File: src/rtl/pipe_ctrl_pkg.sv
// Shared types and constants for the pipeline hazard/stall controller.
// Imported by pipe_ctrl and pipe_perfcnt.
package pipe_ctrl_pkg;

  typedef enum logic [1:0] {
    RUN   = 2'd0,
    MWAIT = 2'd1
  } state_t;

  localparam logic [4:0] REG_ZERO = 5'd0;

  // Load-use hazard: the EX load writes a register the ID instruction reads.
  function automatic logic load_use_hazard(input logic       memrd,
                                           input logic [4:0] ex_rt,
                                           input logic [4:0] id_rs,
                                           input logic [4:0] id_rt);
    return memrd && (ex_rt != REG_ZERO) && ((ex_rt == id_rs) || (ex_rt == id_rt));
  endfunction

endpackage

File: src/rtl/pipe_perfcnt.sv
// Saturating stall-cycle and redirect-cycle counters (build with PIPE_PERF_EN).
// One-cycle update latency; no backpressure, counters simply stop at all-ones.
module pipe_perfcnt
  import pipe_ctrl_pkg::*;
#(
  parameter int CNT_W = 16
) (
  input  logic             clk,
  input  logic             rst_n,
  input  logic             stall_i,
  input  logic             flush_i,
  output logic [CNT_W-1:0] stall_cnt_o,
  output logic [CNT_W-1:0] flush_cnt_o
);

  localparam logic [CNT_W-1:0] CNT_ONE = {{(CNT_W-1){1'b0}}, 1'b1};
  localparam logic [CNT_W-1:0] CNT_MAX = {CNT_W{1'b1}};

  logic [CNT_W-1:0] stall_q, stall_d;
  logic [CNT_W-1:0] flush_q, flush_d;

  always_comb begin
    stall_d = stall_q;
    flush_d = flush_q;
    if (stall_i && (stall_q != CNT_MAX)) stall_d = stall_q + CNT_ONE;
    if (flush_i && (flush_q != CNT_MAX)) flush_d = flush_q + CNT_ONE;
  end

  always_ff @(posedge clk or negedge rst_n) begin
    if (!rst_n) begin
      stall_q <= '0;
      flush_q <= '0;
    end else begin
      stall_q <= stall_d;
      flush_q <= flush_d;
    end
  end

  assign stall_cnt_o = stall_q;
  assign flush_cnt_o = flush_q;

endmodule

File: src/rtl/pipe_ctrl.sv
// Pipeline hazard controller: memory hold > redirect > load-use; controls are zero-latency, mem_err registered.
// Memory hold freezes PC/IF/ID/EX/MEM and bubbles MEM/WB; PIPE_PERF_EN adds stall/flush counters.
module pipe_ctrl
  import pipe_ctrl_pkg::*;
#(
  parameter int TMO_W = 8,
  parameter int CNT_W = 16
) (
  input  logic       clk,
  input  logic       rst_n,
  input  logic       idex_memrd,
  input  logic [4:0] idex_rt,
  input  logic [4:0] ifid_rs,
  input  logic [4:0] ifid_rt,
  input  logic       exmem_brtaken,
  input  logic       exmem_jump,
  input  logic       dmem_req,
  input  logic       dmem_ack,
  output logic       pc_wr,
  output logic       ifid_wr,
  output logic       exmem_wr,
  output logic       ifid_flush,
  output logic       idex_flush,
  output logic       exmem_flush,
  output logic       memwb_bubble,
  output logic       pc_redirect,
  output logic       mem_err,
  output logic [1:0] state
`ifdef PIPE_PERF_EN
  ,
  output logic [CNT_W-1:0] stall_cnt,
  output logic [CNT_W-1:0] flush_cnt
`endif
);

  if (TMO_W < 2 || CNT_W < 1) begin : g_bad_cfg
    $error("pipe_ctrl: TMO_W must be >= 2 and CNT_W >= 1");
  end

  localparam logic [TMO_W-1:0] WDOG_ONE  = {{(TMO_W-1){1'b0}}, 1'b1};
  localparam logic [TMO_W-1:0] WDOG_LAST = {{(TMO_W-1){1'b1}}, 1'b0};

  state_t           state_q, state_d;
  logic [TMO_W-1:0] wdog_q, wdog_d;
  logic             mem_err_q, mem_err_d;

  logic memhold, redirect, load_use;

  assign memhold  = dmem_req & ~dmem_ack;
  assign redirect = exmem_brtaken | exmem_jump;
  assign load_use = load_use_hazard(idex_memrd, idex_rt, ifid_rs, ifid_rt);

  // Controls depend only on the live inputs, so an MWAIT cycle that sees the ack behaves as RUN.
  always_comb begin
    pc_wr        = 1'b0;
    ifid_wr      = 1'b0;
    exmem_wr     = 1'b0;
    ifid_flush   = 1'b0;
    idex_flush   = 1'b0;
    exmem_flush  = 1'b0;
    memwb_bubble = 1'b0;
    pc_redirect  = 1'b0;
    if (!rst_n) begin
      pc_wr = 1'b0;
    end else if (memhold) begin
      memwb_bubble = 1'b1;
    end else if (redirect) begin
      pc_wr       = 1'b1;
      ifid_wr     = 1'b1;
      exmem_wr    = 1'b1;
      ifid_flush  = 1'b1;
      idex_flush  = 1'b1;
      exmem_flush = 1'b1;
      pc_redirect = 1'b1;
    end else if (load_use) begin
      idex_flush = 1'b1;
      exmem_wr   = 1'b1;
    end else begin
      pc_wr    = 1'b1;
      ifid_wr  = 1'b1;
      exmem_wr = 1'b1;
    end
  end

  always_comb begin
    state_d   = state_q;
    wdog_d    = wdog_q;
    mem_err_d = 1'b0;
    case (state_q)
      RUN: begin
        if (memhold) begin
          state_d = MWAIT;
          wdog_d  = '0;
        end
      end
      MWAIT: begin
        if (!memhold) begin
          state_d = RUN;
        end else if (wdog_q == WDOG_LAST) begin
          state_d   = RUN;
          wdog_d    = '0;
          mem_err_d = 1'b1;
        end else begin
          wdog_d = wdog_q + WDOG_ONE;
        end
      end
      default: begin
        state_d = RUN;
        wdog_d  = '0;
      end
    endcase
  end

  always_ff @(posedge clk or negedge rst_n) begin
    if (!rst_n) begin
      state_q   <= RUN;
      wdog_q    <= '0;
      mem_err_q <= 1'b0;
    end else begin
      state_q   <= state_d;
      wdog_q    <= wdog_d;
      mem_err_q <= mem_err_d;
    end
  end

  assign state   = state_q;
  assign mem_err = mem_err_q;

`ifdef PIPE_PERF_EN
  pipe_perfcnt #(
    .CNT_W (CNT_W)
  ) u_perfcnt (
    .clk         (clk),
    .rst_n       (rst_n),
    .stall_i     (~pc_wr),
    .flush_i     (pc_redirect),
    .stall_cnt_o (stall_cnt),
    .flush_cnt_o (flush_cnt)
  );
`endif

endmodule

File: config.mk
export PLATFORM = asap7
export DESIGN_NAME = pipe_ctrl
export DESIGN_NICKNAME = d
export VERILOG_FILES = /design/src/rtl/pipe_ctrl_pkg.sv /design/src/rtl/pipe_perfcnt.sv /design/src/rtl/pipe_ctrl.sv
export SDC_FILE = /design/constraint.sdc
export NUM_CORES = 1
export LEC_CHECK = 0
export ABC_AREA = 0
export BUFFER_PORTS_ARGS = -buffer_cell BUFx4_ASAP7_75t_R
export CAP_MARGIN = 10
export CORE_MARGIN = 1
export CORE_UTILIZATION = 52
export CORNER = TC
export DETAILED_ROUTE_END_ITERATION = 12
export PLACE_DENSITY = 0.95
export SLEW_MARGIN = 20
export SYNTH_ARGS = -nofsm -noshare
export SYNTH_HDL_FRONTEND = slang
export SYNTH_SLANG_ARGS = --single-unit
File: constraint.sdc
# times in ps, capacitances in fF
create_clock -name clk -period 475 [get_ports clk]
set_input_delay 0 -clock clk [delete_from_list [all_inputs] [get_ports clk]]
set_output_delay 0 -clock clk [all_outputs]
set_load 2 [all_outputs]
==> impl_metrics.json, run 1 <==
{
  "worst_slew_pin_slew_ps": 87.2,
  "finalSetupTns_ps": 0,
  "hold-path-endpoint": "mem_err",
  "finalClockSkew_ps": 2.80,
  "kind_of_start_point_of_the_critical_path": "register",
  "netlist-cell-type-count": 21,
  "synth_area_leaders": "DFFASRHQNx1_ASAP7_75t_R 37%, XOR2x2_ASAP7_75t_R 17%, OR5x1_ASAP7_75t_R 5.7%",
  "max_cap_violations": 0,
  "boundaryPins": 33,
  "worst_setup_path_end_kind": "register",
  "grt_start_max_net_pins": 11,
  "syn-cell-area_um2": 10.3,
  "fillerInstances": 108,
  "syn-mean-instance-area_um2": 0.139,
  "dpl.hpwl_um": 187,
  "syn2layout_area_growth_pct": 45.2,
  "wire_length_of_the_first_global_routing_pass_um": 386,
  "crit_type": "register to register",
  "synth_most_common_cell": "XOR2x2_ASAP7_75t_R",
  "totalPowerFinal_mw": 0.0549,
  "clkSlewWorstSetupHoldPaths_ps": 19,
  "post-route-period-util_pct": 56.7,
  "hold_path_stages": 4,
  "critical_path_maximum_fanout": 8,
  "synth_largest_type_area_fraction_pct": 36.9,
  "dieHeight_um": 6.44,
  "synth_flop_cell": "DFFASRHQNx1_ASAP7_75t_R",
  "drt_first_pass_iters": 2,
  "floorplan.initialDensity_pct": 54.3,
  "grtUsageTotal_pct": 7.26,
  "die_area_um2": 41.5,
  "viasPerCell": 5.59,
  "regToRegEndpoint": "wdog_q[4]",
  "proportion_of_layout_cells_with_a_drive_suffix_above_1_pct": 53.4,
  "drt_drc_violations_left": 0,
  "final_core_util_pct": 78.9,
  "drt_wl_total_um": 228,
  "routabilityCongestion": 0.485,
  "worstPathRequired_ps": 509,
  "critical_path_arrival_ps": 303,
  "route.antenna.remaining_nets": 0,
  "port_buffers": 31,
  "p_leak_nw": 11.3,
  "rsz0062_at_grt": "false",
  "max_freq_ghz": 3.71,
  "finalWorstPathRequiredPeriod_ps": 269,
  "die_w_um": 6.44,
  "vdd_ir_drop_max_mv": 1.11,
  "synth_cell_count_leaders": "11 x XOR2x2_ASAP7_75t_R, 10 x DFFASRHQNx1_ASAP7_75t_R, 6 x AND3x1_ASAP7_75t_R, 6 x BUFx2_ASAP7_75t_R",
  "design.core.area_um2": 18.9,
  "tritoncts_clock_tree": "done",
  "postSynthRegisterBits": 10,
  "maxSlewHeadroom_pct": 72.8,
  "clock-root-buffer": "BUFx2_ASAP7_75t_R",
  "fraction_of_synthesis_flops_using_an_asynchronous_set_or_reset_pin_pct": 100,
  "global_route.overflow_total": 0,
  "first_iter_violations": 17,
  "cts_sink_count": 10,
  "hold_viol": 0,
  "synth-seq-area-share_pct": 36.9,
  "critical_path.reg2reg.startpoint": "wdog_q[3]",
  "rows": 16,
  "finalMaxSlewViolations": 0,
  "setup_viol_count_final": 0,
  "num_vias": 827,
  "min-delay-start": "dmem_ack",
  "ys_warn_count": 1,
  "clock_path_buffers": 2,
  "antenna_fix_cells": 0,
  "post-cts-setup-buffers": 0,
  "clkLatencyLatePin_ps": 38,
  "holdCritPathClass": "input pin to register",
  "cts.htree.levels": 1,
  "p_per_area_nw_per_um2": 3680,
  "ff2ff_path_depth": 4,
  "numCtsBuffers": 3,
  "run_status": "completed",
  "detail_route.wl_per_cell_um": 1.54,
  "timing.reg2reg.setup_slack_ps": 206,
  "library_cell_with_the_largest_summed_area_after_synthesis": "DFFASRHQNx1_ASAP7_75t_R",
  "first_global_vias": 830,
  "syn_inst": 74,
  "layout.nets": 140
}
==> cell type report <==
type / instances / area, um2 / area share, %
sequential: 10 / 3.79 / 25.4
inverter: 5 / 0.219 / 1.47
tap: 32 / 0.933 / 6.26
multi-input combinational: 51 / 5.73 / 38.5
tie: 11 / 0.481 / 3.23
timing repair buffer: 36 / 3.53 / 23.7
clock buffer: 3 / 0.219 / 1.47
==> placed cells by master (no fill, tap or decap), types with 2 or more instances in the layout <==
cell / n
OA211x2_ASAP7_75t_R: 3
OAI21x1_ASAP7_75t_R: 4
DFFASRHQNx1_ASAP7_75t_R: 10
BUFx2_ASAP7_75t_R: 8
AO21x1_ASAP7_75t_R: 3
OR2x2_ASAP7_75t_R: 3
OA21x2_ASAP7_75t_R: 2
XOR2x2_ASAP7_75t_R: 11
AND2x2_ASAP7_75t_R: 2
OR5x1_ASAP7_75t_R: 5
OR3x1_ASAP7_75t_R: 3
BUFx4_ASAP7_75t_R: 31
NAND2x1_ASAP7_75t_R: 4
AND3x1_ASAP7_75t_R: 6
INVx1_ASAP7_75t_R: 5
TIEHIx1_ASAP7_75t_R: 10
==> how the worst max path moves through the flow <==
stage	startpoint	end	slack, ps	cells after the start
finish	wdog_q[3]	wdog_q[4]	206	4
global route	wdog_q[3]	wdog_q[4]	200	4
CTS	wdog_q[3]	wdog_q[4]	206	4
detailed placement	wdog_q[3]	wdog_q[4]	208	4
global placement	wdog_q[3]	wdog_q[4]	212	4
floorplan	wdog_q[3]	wdog_q[4]	218	4
==> logic make-up (layout without fill, tap and decap cells) <==
family | after synthesis | in the layout | share of synthesized area [%]
AO/OA/AOI/OAI | 14 | 14 | 14.6
other | 2 | 11 | 0.852
flip-flops | 10 | 10 | 36.9
AND/OR/NAND/NOR | 26 | 26 | 24.0
buffers and inverters | 11 | 44 | 6.39
XOR/XNOR | 11 | 11 | 17.2
==> critical path: stages, from the launching register on <==
cell	delay [ps]
DFFASRHQNx1_ASAP7_75t_R	76
OR4x2_ASAP7_75t_R	58
OR5x1_ASAP7_75t_R	52
AO21x2_ASAP7_75t_R	36
OA211x2_ASAP7_75t_R	42
==> registers in the layout (all words and copies together), names as in the netlist <==
| register | cells |
|---|---|
| wdog_q | 8 |
| mem_err | 1 |
| state | 1 |
==> layer usage <==
metal / part of all wire, % / wire length, um / track usage [%] / vias up
M1: - / - / - / 327
M2: 36 / 83 / 16.0 / 419
M3: 46 / 106 / 14.5 / 66
M4: 12 / 27 / 1.92 / 15
M5: 3.9 / 9 / 3.00 / 0
M6: 0 / 0 / 0 / 0
M7: 0 / 0 / 0 / -
==> what timing repair did <==
item,4_1_cts,5_1_grt
setup endpoints to repair,0,0
hold endpoints to repair,12,0
resized for setup,0,0
hold buffers,5,0
==> where the power goes <==
group          leakage (nW)  internal (mW)  switching, mW
sequential             1.49         0.0178        0.00180
clock                 0.205        0.00650        0.00753
combinational          9.56         0.0132        0.00806
total                  11.3         0.0374         0.0174
==> metrics by stage <==
| stage | cells | hold WS, ps | setup slack [ps] | instance area [um2] |
|---|---|---|---|---|
| 3_3_place_gp | 140 | 4.25 | 212 | 14.3 |
| 4_1_cts | 148 | 9.30 | 206 | 14.9 |
| 5_1_grt | 148 | 13.0 | 200 | 14.9 |
| 6_report | 148 | 10.1 | 206 | 14.9 |
| 2_1_floorplan | 83 | -21.2 | 218 | 10.7 |
| 3_5_place_dp | 140 | 4.18 | 208 | 14.3 |
Note: power is estimated with default switching activity, not from simulation.
==> inputs of run 2 (changes only) <==
- ABC_AREA: 0 -> 1
- CORE_ASPECT_RATIO: default -> 0.8
- PLACE_DENSITY: 0.95 -> 0.91
- clock period: 475 -> 275 ps (I/O delays scaled with it)
==> run 2 against run 1 <==
Against the previous run: power grew 100%; via count grew 22%; combinational power grew 140%; global-route usage shrank 0.14 points; die area grew 25%; non-clock buffer count shrank 2; clock-buffer cell count is the same; sequential cell count is the same; area after synthesis grew 37%; first-iteration DRC count grew 18%; cell area grew 26%; largest power group unchanged; highest routed layer unchanged.
==> impl_metrics.json, run 2 <==
{
  "run_status": "completed",
  "critical_path_maximum_fanout": 7,
  "finalMaxSlewViolations": 0,
  "wire_length_of_the_first_global_routing_pass_um": 459,
  "post-route-period-util_pct": 85.3,
  "fillerInstances": 117,
  "critical_path_arrival_ps": 258,
  "cts_sink_count": 10,
  "hold_path_stages": 3,
  "synth_most_common_cell": "INVx1_ASAP7_75t_R",
  "grt_start_max_net_pins": 11,
  "antenna_fix_cells": 0,
  "commonest_non_fill_non_tap_cells_in_the_layout": "31 x BUFx4_ASAP7_75t_R, 12 x INVx1_ASAP7_75t_R, 11 x NOR2x1_ASAP7_75t_R",
  "vdd_ir_drop_max_mv": 2.87,
  "clock_path_buffers": 2,
  "finalClockSkew_ps": 2.17,
  "mostFrequentLayoutCell": "BUFx4_ASAP7_75t_R",
  "syn-cell-area_um2": 14.1,
  "numCtsBuffers": 3,
  "max_cap_violations": 0,
  "clkSlewWorstSetupHoldPaths_ps": 18,
  "largest-register": "wdog_q",
  "finalSetupTns_ps": 0,
  "drt_drc_violations_left": 0,
  "library_cell_with_the_largest_summed_area_after_synthesis": "DFFASRHQNx1_ASAP7_75t_R",
  "totalPowerFinal_mw": 0.111,
  "port_buffers": 31,
  "viasPerCell": 5.61,
  "worst_slew_pin_slew_ps": 71.3,
  "synth-seq-area-share_pct": 26.9,
  "holdCritPathClass": "input pin to register",
  "synth_cell_count_leaders": "12 x INVx1_ASAP7_75t_R, 11 x NOR2x1_ASAP7_75t_R, 10 x DFFASRHQNx1_ASAP7_75t_R, 10 x NAND2x1_ASAP7_75t_R, 9 x XOR2x2_ASAP7_75t_R",
  "cts.htree.levels": 1,
  "syn_inst": 105,
  "num_vias": 1005,
  "synth_largest_type_area_fraction_pct": 26.9,
  "maxSlewHeadroom_pct": 77.7,
  "post-cts-setup-buffers": 0,
  "drt_first_pass_iters": 2,
  "ys_warn_count": 1,
  "rows": 16,
  "crit_type": "register to register",
  "floorplan.initialDensity_pct": 56.5,
  "layout.area.seq_um2": 3.79,
  "layout.nets": 171,
  "worst_setup_path_end_kind": "register",
  "ff2ff_path_depth": 5,
  "clkLatencyLatePin_ps": 39,
  "global_route.overflow_total": 0,
  "die_w_um": 7.82,
  "tritoncts_clock_tree": "done",
  "die_area_um2": 52.1,
  "max_freq_ghz": 4.26,
  "min-delay-start": "dmem_req",
  "kind_of_start_point_of_the_critical_path": "register",
  "synth_flop_cell": "DFFASRHQNx1_ASAP7_75t_R",
  "design.core.area_um2": 25.0,
  "syn2layout_area_growth_pct": 32.9,
  "postSynthRegisterBits": 10,
  "p_per_area_nw_per_um2": 5900,
  "critical_path.reg2reg.startpoint": "wdog_q[1]",
  "crit_path_start": "wdog_q[1]",
  "first_global_vias": 1034,
  "routabilityCongestion": 0.503,
  "drt_wl_total_um": 260,
  "grtUsageTotal_pct": 7.12,
  "p_leak_nw": 13.3,
  "synth_area_leaders": "DFFASRHQNx1_ASAP7_75t_R 27%, XOR2x2_ASAP7_75t_R 10%, XNOR2x2_ASAP7_75t_R 8.0%",
  "worstPathRequired_ps": 298,
  "detail_route.wl_per_cell_um": 1.45,
  "proportion_of_layout_cells_with_a_drive_suffix_above_1_pct": 47.6,
  "timing.reg2reg.setup_slack_ps": 40,
  "fraction_of_synthesis_flops_using_an_asynchronous_set_or_reset_pin_pct": 100,
  "syn-mean-instance-area_um2": 0.134,
  "dpl.hpwl_um": 226,
  "largest_register_ffs": 8,
  "finalWorstPathRequiredPeriod_ps": 235,
  "setup_viol_count_final": 0,
  "clock-root-buffer": "BUFx2_ASAP7_75t_R",
  "hold_viol": 0,
  "route.antenna.remaining_nets": 0,
  "netlist-cell-type-count": 22,
  "multi_input_comb_area_um2": 9.16,
  "first_iter_violations": 20,
  "dieHeight_um": 6.66,
  "rsz0062_at_grt": "false",
  "boundaryPins": 33
}
## run 2: cell types whose count changed after synthesis, moves of 5 or more
cell / change
NOR2x1_ASAP7_75t_R: +10
INVx1_ASAP7_75t_R: +7
AND3x2_ASAP7_75t_R: +6
NAND3x1_ASAP7_75t_R: +6
OR5x1_ASAP7_75t_R: -5
XNOR2x2_ASAP7_75t_R: +7
NAND2x1_ASAP7_75t_R: +6
## run 2: cells by family after synthesis
group / Yosys count / share of synthesized area, %
AOI/OAI and AO/OA: 10 / 8.27
xor gates and xnor gates: 16 / 18.2
buffers and inverters: 20 / 7.55
DFF: 10 / 26.9
other: 2 / 0.620
and+or+nand+nor: 47 / 38.5
## run 2: path summary, 6_finish.rpt
check	end
setup / recovery	wdog_q[3]
hold / removal	state[0]
setup reg to reg	wdog_q[3]
hold reg to reg	wdog_q[7]
max in group asynchronous	wdog_q[6]
min in group asynchronous	wdog_q[0]
## run 2: routing by layer
layer / vias up / track usage (%) / routed length (um)
M2: 523 / 14.9 / 91
M7: - / 0 / 0
M3: 65 / 14.1 / 121
M5: 0 / 2.67 / 14
M1: 395 / - / -
M6: 0 / 0 / 0
M4: 22 / 3.34 / 33
## run 2: worst max-delay path, cell delays in order, from the launching register on
cell                     delay [ps]
DFFASRHQNx1_ASAP7_75t_R          75
NOR2x2_ASAP7_75t_R               32
NAND3x2_ASAP7_75t_R              21
NOR2x2_ASAP7_75t_R               17
OAI21x1_ASAP7_75t_R              34
AND3x2_ASAP7_75t_R               39
## run 2: what timing repair did
action                    CTS  global route
resized for setup           0             0
hold endpoints to repair   10             0
hold buffers                3             0
## run 2: final cells by class
cell class | instances | area share (%)
clock buffer | 3 | 1.17
tap | 32 | 4.98
multi-input combinational | 73 | 48.9
inverter | 16 | 4.12
tie | 11 | 2.57
timing repair buffer | 34 | 18.1
sequential | 10 | 20.2
## run 2: through the flow
step                utilization, %  std cells  hold slack, ps  area, um2  setup WS [ps]
finish                        75.1        179            3.45       18.7           40.4
global route                  75.1        179            4.71       18.7           34.6
CTS                           75.1        179            3.61       18.7           42.5
detailed placement            73.3        173            4.20       18.3           43.6
global placement              73.3        173            4.03       18.3           49.7
floorplan                        -        114           -21.2       14.5           58.1
## run 2: power breakdown
group	switching [mW]	internal (mW)	total, mW
logic	0.0232	0.0268	0.0500
clock network	0.0133	0.0112	0.0245
registers	0.00499	0.0310	0.0360
total	0.0415	0.0690	0.111
